--- src/rtl/cpu_pkg.sv ---
// Shared definitions for simple_cpu_core: opcodes, instruction field positions, ALU operations.
package cpu_pkg;

  localparam int unsigned NREG = 8;
  localparam int unsigned DW   = 8;

  localparam logic [7:0] OP_LOADI = 8'h00;
  localparam logic [7:0] OP_MOV   = 8'h01;
  localparam logic [7:0] OP_ADD   = 8'h02;
  localparam logic [7:0] OP_SUB   = 8'h03;
  localparam logic [7:0] OP_AND   = 8'h04;
  localparam logic [7:0] OP_OR    = 8'h05;
  localparam logic [7:0] OP_J     = 8'h06;
  localparam logic [7:0] OP_BEQ   = 8'h07;
  localparam logic [7:0] OP_BNE   = 8'h08;

  localparam int unsigned OP_MSB   = 31;
  localparam int unsigned OP_LSB   = 24;
  localparam int unsigned DEST_MSB = 23;
  localparam int unsigned DEST_LSB = 16;
  localparam int unsigned SRC1_MSB = 15;
  localparam int unsigned SRC1_LSB = 8;
  localparam int unsigned SRC2_MSB = 7;
  localparam int unsigned SRC2_LSB = 0;

  typedef enum logic [1:0] {FWD, ADD, AND, OR} alu_op_t;

endpackage

--- src/rtl/simple_cpu_core_if.sv ---
// Instruction fetch bus: the core drives the PC, the memory side returns the word at that PC.
interface simple_cpu_core_if;
  logic [31:0] pc;
  logic [31:0] instruction;

  modport master (output pc, input instruction);
  modport slave  (input pc, output instruction);
endinterface

--- src/rtl/reg_file_8x8.sv ---
// 8x8-bit register file: two asynchronous read ports, one synchronous write port,
// asynchronous active-low clear.
module reg_file_8x8
  import cpu_pkg::*;
(
  input  logic          clk_i,
  input  logic          rst_ni,
  input  logic          we_i,
  input  logic [2:0]    waddr_i,
  input  logic [DW-1:0] wdata_i,
  input  logic [2:0]    raddr1_i,
  input  logic [2:0]    raddr2_i,
  output logic [DW-1:0] rdata1_o,
  output logic [DW-1:0] rdata2_o
);

  logic [NREG-1:0][DW-1:0] regs_q;

  always_ff @(posedge clk_i or negedge rst_ni) begin
    if (!rst_ni) begin
      regs_q <= '0;
    end else if (we_i) begin
      regs_q[waddr_i] <= wdata_i;
    end
  end

  assign rdata1_o = regs_q[raddr1_i];
  assign rdata2_o = regs_q[raddr2_i];

endmodule

--- src/rtl/simple_cpu_core.sv ---
// Single-cycle 8-bit CO224 core: combinational decode/ALU from the fetched word, PC and
// register write on the rising edge. Define BNE_EN to add the bne opcode (0x08).
module simple_cpu_core
  import cpu_pkg::*;
(
  input  logic               CLK,
  input  logic               RESET,
  simple_cpu_core_if.master  bus
);

  logic [7:0]    op, dest, src1, src2;
  logic [DW-1:0] rd1, rd2, opb, alu_y;
  logic          we, take_branch;
  alu_op_t       alu_op;
  logic [31:0]   pc_q, pc_d, pc_plus4, br_target;
  logic          unused_src1_hi;

  assign op   = bus.instruction[OP_MSB:OP_LSB];
  assign dest = bus.instruction[DEST_MSB:DEST_LSB];
  assign src1 = bus.instruction[SRC1_MSB:SRC1_LSB];
  assign src2 = bus.instruction[SRC2_MSB:SRC2_LSB];
  assign unused_src1_hi = ^src1[7:3];

  reg_file_8x8 u_rf (
    .clk_i    (CLK),
    .rst_ni   (RESET),
    .we_i     (we),
    .waddr_i  (dest[2:0]),
    .wdata_i  (alu_y),
    .raddr1_i (src1[2:0]),
    .raddr2_i (src2[2:0]),
    .rdata1_o (rd1),
    .rdata2_o (rd2)
  );

  always_comb begin
    we          = 1'b0;
    take_branch = 1'b0;
    alu_op      = FWD;
    opb         = rd2;
    case (op)
      OP_LOADI: begin we = 1'b1; opb = src2; end
      OP_MOV:   we = 1'b1;
      OP_ADD:   begin we = 1'b1; alu_op = ADD; end
      // Subtraction reuses the adder with the two's-complement negation of R2.
      OP_SUB:   begin we = 1'b1; alu_op = ADD; opb = ~rd2 + 8'd1; end
      OP_AND:   begin we = 1'b1; alu_op = AND; end
      OP_OR:    begin we = 1'b1; alu_op = OR; end
      OP_J:     take_branch = 1'b1;
      OP_BEQ:   take_branch = (rd1 == rd2);
`ifdef BNE_EN
      OP_BNE:   take_branch = (rd1 != rd2);
`endif
      default:  ;
    endcase
  end

  always_comb begin
    alu_y = opb;
    case (alu_op)
      FWD:     alu_y = opb;
      ADD:     alu_y = rd1 + opb;
      AND:     alu_y = rd1 & opb;
      OR:      alu_y = rd1 | opb;
      default: alu_y = opb;
    endcase
  end

  // Branch offset counts instruction words, so it is sign-extended and scaled by 4.
  assign pc_plus4  = pc_q + 32'd4;
  assign br_target = pc_plus4 + {{22{dest[7]}}, dest, 2'b00};
  assign pc_d      = take_branch ? br_target : pc_plus4;

  always_ff @(posedge CLK or negedge RESET) begin
    if (!RESET) begin
      pc_q <= '0;
    end else begin
      pc_q <= pc_d;
    end
  end

  assign bus.pc = pc_q;

endmodule

--- src/flat_wrapper.sv ---
// flat-port wrapper written by rule: the top's interface ports become plain ports
module simple_cpu_core_flat import cpu_pkg::*;
  (CLK, RESET, bus_pc, bus_instruction);
  simple_cpu_core_if bus_i ();
  input  logic CLK;
  input  logic RESET;
  output wire logic [$bits(bus_i.pc)-1:0] bus_pc;
  input wire logic [$bits(bus_i.instruction)-1:0] bus_instruction;
  assign bus_pc = bus_i.pc;
  assign bus_i.instruction = bus_instruction;
  simple_cpu_core u_core (.CLK(CLK), .RESET(RESET), .bus(bus_i));
endmodule
--- config.mk ---
export PLATFORM = asap7
export DESIGN_NAME = simple_cpu_core_flat
export DESIGN_NICKNAME = d
export VERILOG_FILES = /design/src/rtl/cpu_pkg.sv /design/src/rtl/simple_cpu_core_if.sv /design/src/rtl/reg_file_8x8.sv /design/src/rtl/simple_cpu_core.sv /design/src/flat_wrapper.sv
export SDC_FILE = /design/constraint.sdc
export NUM_CORES = 1
export LEC_CHECK = 0
export BUFFER_PORTS_ARGS = -buffer_cell BUFx2_ASAP7_75t_R
export CORE_ASPECT_RATIO = 0.7
export CORE_MARGIN = 1
export CORE_UTILIZATION = 65
export CORNER = TC
export CTS_CLUSTER_DIAMETER = 15
export DETAILED_ROUTE_END_ITERATION = 8
export PLACE_DENSITY = 0.87
export SLEW_MARGIN = 30
export SYNTH_ARGS = -nofsm -noshare
export SYNTH_HDL_FRONTEND = slang
export SYNTH_HIERARCHICAL = 1
export SYNTH_MINIMUM_KEEP_SIZE = 0
export SYNTH_SLANG_ARGS = --single-unit
--- constraint.sdc ---
# times in ps, capacitances in fF
create_clock -name CLK -period 1030 [get_ports CLK]
set_clock_uncertainty 10 [all_clocks]
set_input_delay 257.5 -clock CLK [delete_from_list [all_inputs] [get_ports CLK]]
set_output_delay 257.5 -clock CLK [all_outputs]
set_load 1 [all_outputs]
==> results.txt, run 1 <==
The run finished with clean final reports. For this run, the leading register cell type out of synthesis is DFFASRHQNx1_ASAP7_75t_R. After routing, the total negative slack on setup checks comes to 0 ps. The register bit total from synthesis came out at 94. The slowest cell on the critical path is BUFx2_ASAP7_75t_R. The clock net sink count came out at 94. Summing the areas of all compound-gate instances in the mapped netlist gives between 20 and 30% of the synthesized area.

Setup repair after global routing left no endpoint under its margin. The post-synthesis async set-or-reset flop share is between 90% and 100%. The die outline area came out at 286.9 um^2. The number of cell rows came out at 45.

The number of max-cap violations is 0. The signal on the critical path passes through BUFx2 -> BUFx6f -> NAND2x1 -> OA211x2 -> OR4x1 -> OR4x1 -> OR2x2 -> AO32x1 -> AO21x1 -> AO222x2 -> OA211x2 -> XNOR2x2 -> OAI22x1 -> AO222x2 -> OA21x2. Counting every instance in the synthesized netlist gives 1141.

With fillers left out, the area of the finished cells amounts to 150.4 um^2. For the pin with the worst max-slew slack, the measured transition is around 220 ps. On the critical path the largest part of the delay comes from compound AO/OA/AOI/OAI gates. The number of antenna diodes came out at 0.

The part of the cycle the worst path needs came out at 82.16%. Registers are responsible for 32.9% of the overall power. The total placed instance area came out at 147.6 um^2. The highest attainable clock frequency is around 1200 MHz. The total vias in the final route came out at 11440. In the routed layout, each cell is associated on average with a via count of 8.608.

The area growth from synthesis to final layout is 4.056%. The internal power summed over all cells is roughly 0.24 mW. The largest stage delay on the critical path came out at 74 ps. Of the total synthesized cell area, the portion taken by AND, OR, NAND and NOR gates is 28.34%. The area share of fa/ha/maj cells after synthesis is 1.604%. The final period demand of the worst path came out at about 850 ps. The required time at the endpoint of the critical path is 1070 ps. The largest fanout on the critical path is 34.

The worst min-delay path class is reg -> reg. The maximum ir drop on the vdd rail is 1354 uV. The detailed-route wire length per cell is 2.420 um. Buffers inserted to repair hold after CTS numbered 0.

The setup path with the least slack is of type in -> reg. The power per standard cell area came out at approximately 2800 nW/um^2. The standard cell core area is around 220 um^2. The worst setup path is captured at a register.

The clock-pin slew on the worst setup and hold paths is approximately 34 ps. The height of the die is between 10 and 15 um. The post-cts repair resize count is 0.

The synthesized netlist occupies a cell area of ~140 um^2. The global-route total usage across every layer came out at between 10% and 20%. The post-route DRC violation count is 0. The via count of the first global-routing pass was 9764. The post-synthesis area per instance came out at 0.1267 um^2. The count of routing violations after the opening detailed-route iteration is 472.

The leakage power came out at 115.3 nW. The critical path crosses 15 cells after its start point. Before antenna repair, the detailed router went through 4 iterations.

The number of hold violations in the final report was 0. The proportion of layout cells with a drive suffix above 1 came out at 31.72%. The switching power as a share of total power is between 40 and 50%. The number of buffers created by CTS came out at 9. The share of power burned in combinational logic came out at 50.7%. The weighted congestion reported at the end of routability-driven placement came out at 0.6021. The later-pin clock latency in the skew report is 71 ps. The remaining antenna violation count after routing is 0.

The final global-route overflow total is 0. Once detailed placement completed, the half-perimeter wirelength came to 2.389 mm. The net switching power is approximately 0.18 mW. The synthesized netlist contains 52 unique library cells. The logic depth of the worst register-to-register path is 14. The maximum number of pins on one net before global-route repair is 71.

After synthesis, the largest family of logic cells by area is compound AO/OA/AOI/OAI gates. The initial core utilization came out at 66.95%. The worst max-slew margin expressed relative to the limit came out at 31.98%.

The total I/O pin count is 66. The clock tree from TritonCTS is done. The Yosys step of the flow raised 34 warnings. The cell at the root of the clock tree is BUFx4_ASAP7_75t_R. The total chip power came out at 0.4210 mW. The number of buffers added for setup after CTS came out at 0.

The buffer and inverter count on the worst path is 2. The clock passes through at most 2 buffers. The filler cell count is 1157.

After detailed routing, the total wire length is 3.216 mm. After the last flow step, the layout net total stands at 1271. Cells fill 69.67% of the core in the end. The global-route wire length before repair is 4.971 mm. Summing the areas of all xor and xnor instances in the mapped netlist gives 7.476% of the synthesized area. The count of final setup violators came out at 0. The count of input and output buffers is 58. The die extent in x is 19.82 um. Counting instances, the worst hold path has a depth of 2. The number of H-tree levels is 3. The clock network fraction of total power is 16.5%. STA puts the critical path data arrival time at around 900 ps. STA classifies the critical path startpoint as a primary input. The sequential share of the synthesized area came out at 24.66%. The final number of max-transition violations was 0.
placed cells by master, fill, tap and decap left out, types with 4 or more instances in the layout:
cell	n
OR4x1_ASAP7_75t_R	53
BUFx3_ASAP7_75t_R	5
NOR3x1_ASAP7_75t_R	14
AOI22x1_ASAP7_75t_R	10
BUFx4_ASAP7_75t_R	9
AO31x2_ASAP7_75t_R	9
AO21x1_ASAP7_75t_R	99
AO22x1_ASAP7_75t_R	5
AND4x1_ASAP7_75t_R	13
AND3x1_ASAP7_75t_R	19
TIEHIx1_ASAP7_75t_R	94
AO222x2_ASAP7_75t_R	5
NOR2x1_ASAP7_75t_R	88
AOI211x1_ASAP7_75t_R	6
OR5x1_ASAP7_75t_R	10
INVx1_ASAP7_75t_R	102
OR3x1_ASAP7_75t_R	29
OA211x2_ASAP7_75t_R	79
OAI22x1_ASAP7_75t_R	4
AO221x1_ASAP7_75t_R	12
AO211x2_ASAP7_75t_R	4
XOR2x2_ASAP7_75t_R	14
DFFASRHQNx1_ASAP7_75t_R	94
OR2x2_ASAP7_75t_R	29
OAI21x1_ASAP7_75t_R	24
AOI21x1_ASAP7_75t_R	14
OA31x2_ASAP7_75t_R	14
BUFx2_ASAP7_75t_R	57
OA21x2_ASAP7_75t_R	39
AO32x1_ASAP7_75t_R	10
NAND2x1_ASAP7_75t_R	124
XNOR2x2_ASAP7_75t_R	49
MAJx2_ASAP7_75t_R	13
AND5x1_ASAP7_75t_R	8
AND2x2_ASAP7_75t_R	42
cell type report:
cell class              instances  area [um^2]  area share (%)
multi-input cells             863        95.67           63.62
flip-flops and latches         94        35.63           23.70
well taps                      90        2.624           1.745
clock buffers                   9       0.9185          0.6108
inverters                     104        4.578           3.044
tie cells                      96        4.199           2.792
clock inverters                 7        1.283          0.8532
repair buffers                 66        5.468           3.636
final timing paths:
path                                   startpoint                      to  slack (ps)
max reg2reg                u_core/u_rf/regs_q[16]  u_core/u_rf/regs_q[38]         402
min                        u_core/u_rf/regs_q[33]  u_core/u_rf/regs_q[33]          60
min reg2reg                u_core/u_rf/regs_q[33]  u_core/u_rf/regs_q[33]          60
max                            bus_instruction[1]  u_core/u_rf/regs_q[38]         184
max in group asynchronous                   RESET  u_core/u_rf/regs_q[63]         665
min in group asynchronous                   RESET  u_core/u_rf/regs_q[32]         176
metal layers:
metal / up-vias / routed length (um) / GRT usage [%]
M1: 4142 / - / -
M2: 6133 / 1135 / 34.52
M3: 1081 / 1452 / 24.31
M4: 80 / 584 / 5.153
M5: 2 / 41 / 1.641
M6: 2 / 0 / 0
M7: - / 2 / 0
metrics by stage:
| stage | worst slack [ps] | hold WS, ps | instances |
|---|---|---|---|
| 2_1_floorplan | 239.6 | 58.33 | 1234 |
| 3_3_place_gp | 132.8 | 60.10 | 1311 |
| 3_5_place_dp | 129.2 | 60.45 | 1311 |
| 4_1_cts | 201.7 | 59.88 | 1327 |
| 5_1_grt | 180.7 | 62.29 | 1329 |
| 6_report | 183.7 | 59.63 | 1329 |
synthesized netlist by cell type, drive strengths merged, types with 2 or more instances:
library cell | number | area share (%)
NAND3 | 3 | 0.33
NAND2 | 124 | 7.5
AO32 | 11 | 0.90
OAI22 | 4 | 0.40
MAJ | 13 | 1.2
FA | 3 | 0.42
INV | 104 | 3.2
AND3 | 19 | 1.2
OA21 | 39 | 2.8
DFFASRHQN | 94 | 25
AO211 | 4 | 0.65
XNOR2 | 52 | 5.8
AO221 | 12 | 1.2
OA31 | 14 | 2.1
TIEHI | 2 | 0.061
AOI211 | 6 | 0.73
NOR3 | 14 | 1.6
NOR2 | 88 | 5.3
OA211 | 79 | 6.4
OA22 | 3 | 0.30
OR2 | 29 | 1.8
AND4 | 13 | 0.92
AO22 | 6 | 0.55
AOI22 | 10 | 1.0
AOI21 | 14 | 1.1
AND2 | 42 | 2.5
OAI21 | 24 | 1.9
AOI221 | 2 | 0.28
OR3 | 31 | 1.9
AO222 | 5 | 0.61
AO21 | 99 | 6.0
OR4 | 55 | 3.9
OR5 | 10 | 0.81
BUF | 77 | 5.9
AO31 | 9 | 1.5
XOR2 | 15 | 1.7
AND5 | 8 | 0.65
kinds of logic (layout without fill, tap and decap cells):
family | after synthesis | count (layout)
DFF | 94 | 94
and+or+nand+nor | 436 | 436
AOI/OAI and AO/OA | 344 | 344
other | 3 | 96
xor gates and xnor gates | 67 | 67
buffers and inverters | 181 | 186
adders and majority gates | 16 | 16
state kept, by name (all words and copies together) (netlist names):
name and flops:
u_core/u_rf/regs_q 64, u_core/bus.pc 30
worst reg2reg max path, delay by kind of cell, from the launching register on:
family / cells / stage delay [ps]
simple gates: 2 / 75
compound gates: 8 / 303
xor+xnor: 1 / 29
flops: 1 / 77
buf+inv: 1 / 25
fa+ha+maj: 2 / 91
power groups by stage:
stage | clock, mW | sequential, mW | combinational [mW]
finish | 0.0694 | 0.138 | 0.213
global route | 0.0726 | 0.139 | 0.222
CTS | 0.0694 | 0.138 | 0.210
detailed placement | 0 | 0.141 | 0.210
global placement | 0 | 0.141 | 0.207
floorplan | 0 | 0.131 | 0.196
(Power assumes the default switching activity.)
==> run 2, diff against run 1 <==
- ABC_AREA: unset -> 1
- CORE_UTILIZATION: 65 -> 63
- PLACE_DENSITY: 0.87 -> 0.85
- clock period: 1030 -> 840 ps (I/O delays scaled with it)
==> run 2 against run 1 <==
  * Global-route usage barely moved
  * Routed wire length rose by 7.8%
  * Non-clock buffer count rose by 4
  * Utilization fell by 0.51 points
  * Final cell count rose by 21%
  * Die area rose by 12%
  * Setup slack got worse by 76 ps
  * Register-to-register slack got worse by 120 ps
  * Clock power rose by 21%
  * Critical endpoint is now u_core/u_rf/regs_q[63]
==> results.txt, run 2 <==
The number of H-tree levels is 3 (unchanged). The height of the die is 15.29 um (+5.6%). The final cell count without fillers came to 1607 (+21%). Leaving out fill and tap cells, the most frequent cells in the layout are NAND2x1_ASAP7_75t_R, NOR2x1_ASAP7_75t_R, INVx1_ASAP7_75t_R, OAI21x1_ASAP7_75t_R. The die outline area is 320.7 um^2 (+12%). The part of the cycle the worst path needs came out at approximately 87%. The number of placed instances with taps included was 1589 (+21%). Sorting the synthesized cells by how often they occur yields NAND2x1_ASAP7_75t_R, NOR2x1_ASAP7_75t_R, INVx1_ASAP7_75t_R. The net total in the final layout is 1543 (+21%). The via density per instance is 7.475 (-13%). The slew at the pin closest to its max-slew limit came to 212.4 ps (-5.240 ps). The synthesis warning total is 34 (unchanged).

The leakage power came to 124.6 nW (+8.0%). The worst path needs 731.9 ps of the cycle, external delays included. The area growth from synthesis to final layout is 6.626%. In the post-synthesis netlist, the biggest area contributors are DFFASRHQNx1_ASAP7_75t_R, NAND2x1_ASAP7_75t_R, NOR2x1_ASAP7_75t_R. The sequential share of the synthesized area came to 22.43% (-2.2 points).

The flow ran to the end, and the final reports show no timing, DRC or antenna violations. The final number of max-transition violations came to 0 (unchanged). The total I/O pin count is 66 (unchanged).

The proportion of layout cells with a drive suffix above 1 is 21.44% (-10 points). The largest fanout on the critical path came out at 16 (-53%). The clock net sink count is 94 (unchanged).

The largest stage delay on the critical path came out at 58 ps (-15 ps). The clock-pin slew on the worst setup and hold paths came out at 29 ps (-6 ps). The category of the critical setup timing path is in -> reg. The largest register by flop count is u_core/u_rf/regs_q.

The weighted congestion reported at the end of routability-driven placement came out at 0.6193 (+2.9%). The first-pass detailed-route iteration total was 4 (unchanged). The post-synthesis area per instance came out at 0.1153 um^2 (-9.0%).

The routed wire length came out at 3.466 mm (+7.8%). STA classifies the critical path endpoint as a register. The global-route wire length before repair is 5.389 mm (+8.4%).

The cell class contributing the biggest share of worst-path delay is simple AND/OR/NAND/NOR gates. The final global-route overflow total came out at 0 (unchanged). The smallest hold slack is 62.79 ps (+3.164 ps). The initial core utilization came out at 64.86% (-2.1 points). The most frequently used cell type in the post-synthesis netlist is NAND2x1_ASAP7_75t_R. The total vias in the final route is 12010 (+5.0%).

The register bit total from synthesis came out at 94 (unchanged). The sum of negative setup slack is 0 ps (unchanged). The detailed-route wire length per cell was 2.157 um (-11%). The standard cell core area came out at 244.9 um^2 (+13%). The post-synthesis async set-or-reset flop share came out at 100.0% (unchanged).

The die extent in x came out at 20.98 um (+5.8%). The count of cell types in the netlist came to 41 (-21%). The later-pin clock latency in the skew report came to 71 ps (about the same). The count of final setup violators was 0 (unchanged). The post-route DRC violation count came out at 0 (unchanged). The buffer and inverter count on the worst path came out at 5 (+3). The global-route total usage across every layer came out at 13.34% (-0.044 points).

The maximum number of pins on one net before global-route repair is 69 (-2.8%). The fraction of post-synthesis cell area in the top cell type by area is 22.43% (-2.2 points). DFFASRHQNx1_ASAP7_75t_R takes more of the synthesized area than any other cell. Leaving out fill and tap cells, the most frequent cell in the layout is NAND2x1_ASAP7_75t_R. The worst min-delay path class is reg -> reg. The worst max-slew margin expressed relative to the limit was 33.62% (+1.6 points). The area of the mapped netlist is 158.9 um^2 (+9.9%).

The number of antenna diodes was 0 (unchanged). The count of routing violations after the opening detailed-route iteration came out at 231 (-51%). The largest buffer count on any clock path is 2 (unchanged). The launching element type of the critical path is a primary input. The count of input and output buffers is 58 (unchanged). The post-cts repair resize count is 0 (unchanged).

The number of cell rows came out at 48 (+6.7%). The power per standard cell area came out at 3266 nW/um^2 (+17%). Timing would allow up to 1366 MHz. The via count of the first global-routing pass came out at 10460 (+7.1%). The number of buffers added for setup after CTS was 0 (unchanged). The number of hold violations in the final report came out at 0 (unchanged). The HPWL after detailed placement came out at 2.765 mm (+16%).

The data arrival time of the worst path came out at 785 ps (-101 ps). The synthesized instance count came out at 1378 (+21%). The root buffer cell chosen for the clock tree is BUFx4_ASAP7_75t_R. The critical path goes through BUFx2 -> INVx2 -> NAND2x1 -> AOI21x1 -> OAI21x1 -> NAND2x1 -> OR2x2 -> OR3x1 -> XOR2x2 -> OAI21x1 -> INVx1 -> NAND2x1 -> NAND2x1 -> INVx1 -> NOR2x1 -> NAND2x1 -> AOI21x1 -> OAI21x1 -> AND2x2 -> OAI21x1 -> INVx1 -> NOR2x1 -> AO21x1. Setup repair after global routing left no endpoint under its margin. TritonCTS built the clock tree.

The flip-flop count of the largest register, all copies and words added was 64 (unchanged). In this design, the critical path's most frequently occurring cell is NAND2x1_ASAP7_75t_R. The remaining antenna violation count after routing came to 0 (unchanged). The maximum ir drop on the vdd rail was 1920 uV (+42%). The number of max-cap violations is 0 (unchanged). In the synthesized netlist the dominant register cell turns out to be DFFASRHQNx1_ASAP7_75t_R.

The required time at the endpoint of the critical path is 893 ps (-177 ps). The largest individual stage delay along the critical path comes from the cell INVx2_ASAP7_75t_R. The number of buffers created by CTS is 9 (unchanged). The post-cts hold buffer count is 0 (unchanged).
run 2: kinds of logic (layout without fill, tap and decap cells):
logic type,Yosys count,in the layout,synth area share (%)
xor gates and xnor gates,74,74,7.526
AOI/OAI and AO/OA,369,369,25.35
DFF,94,94,22.43
buffers and inverters,257,297,8.691
adders and majority gates,3,3,0.3855
other,3,96,0.08260
and+or+nand+nor,578,578,35.54
run 2: stage by stage:
step	util, %	setup WS (ps)	power [mW]	cell area (um^2)
after floorplan	-	143.9	0.4255	162.9
after global placement	68.08	47.20	0.4652	166.8
after detailed placement	68.08	40.65	0.4691	166.8
after CTS	68.89	116.2	0.5510	168.7
after global routing	69.15	89.81	0.5728	169.4
final	69.15	108.1	0.5533	169.4
run 2: cell type report:
cell class	instances	area, um^2
repair buffers	70	5.934
flip-flops and latches	94	35.63
clock buffers	11	1.298
clock inverters	5	0.6998
inverters	211	9.535
multi-input cells	1024	109.3
tie cells	96	4.199
well taps	96	2.799
fillers	1311	75.55
run 2: worst paths after layout:
check | end | depth (start not counted) | from | slack (ps)
hold / removal | u_core/u_rf/regs_q[16] | 2 | u_core/u_rf/regs_q[16] | 63
setup reg to reg | u_core/u_rf/regs_q[63] | 22 | u_core/u_rf/regs_q[56] | 287
max in group asynchronous | u_core/bus.pc[17] | 4 | RESET | 531
setup / recovery | u_core/u_rf/regs_q[63] | 23 | bus_instruction[1] | 108
min in group asynchronous | u_core/u_rf/regs_q[40] | 1 | RESET | 133
hold reg to reg | u_core/u_rf/regs_q[16] | 2 | u_core/u_rf/regs_q[16] | 63
run 2: where the power goes:
part           leakage [nW]  switching (mW)  internal [mW]
clock network          2.21          0.0518         0.0319
logic                   107           0.199          0.133
registers              15.7          0.0193          0.118
total                   125           0.270          0.283
run 2: metal layers:
| metal | global-route usage, % | vias up | routed length, um |
|---|---|---|---|
| M2 | 36.01 | 6530 | 1354 |
| M4 | 4.422 | 46 | 583 |
| M7 | 0 | - | 0 |
| M5 | 1.524 | 2 | 39 |
| M3 | 23.45 | 955 | 1488 |
| M6 | 0 | 0 | 1 |
| M1 | - | 4479 | - |
run 2: worst register-to-register path, delay by kind of cell (launching register included):
kind / cells / stage delay, ps
and+or+nand+nor: 10 / 239
AOI/OAI and AO/OA: 7 / 122
buffers and inverters: 4 / 88
DFF: 1 / 58
xor gates and xnor gates: 1 / 32
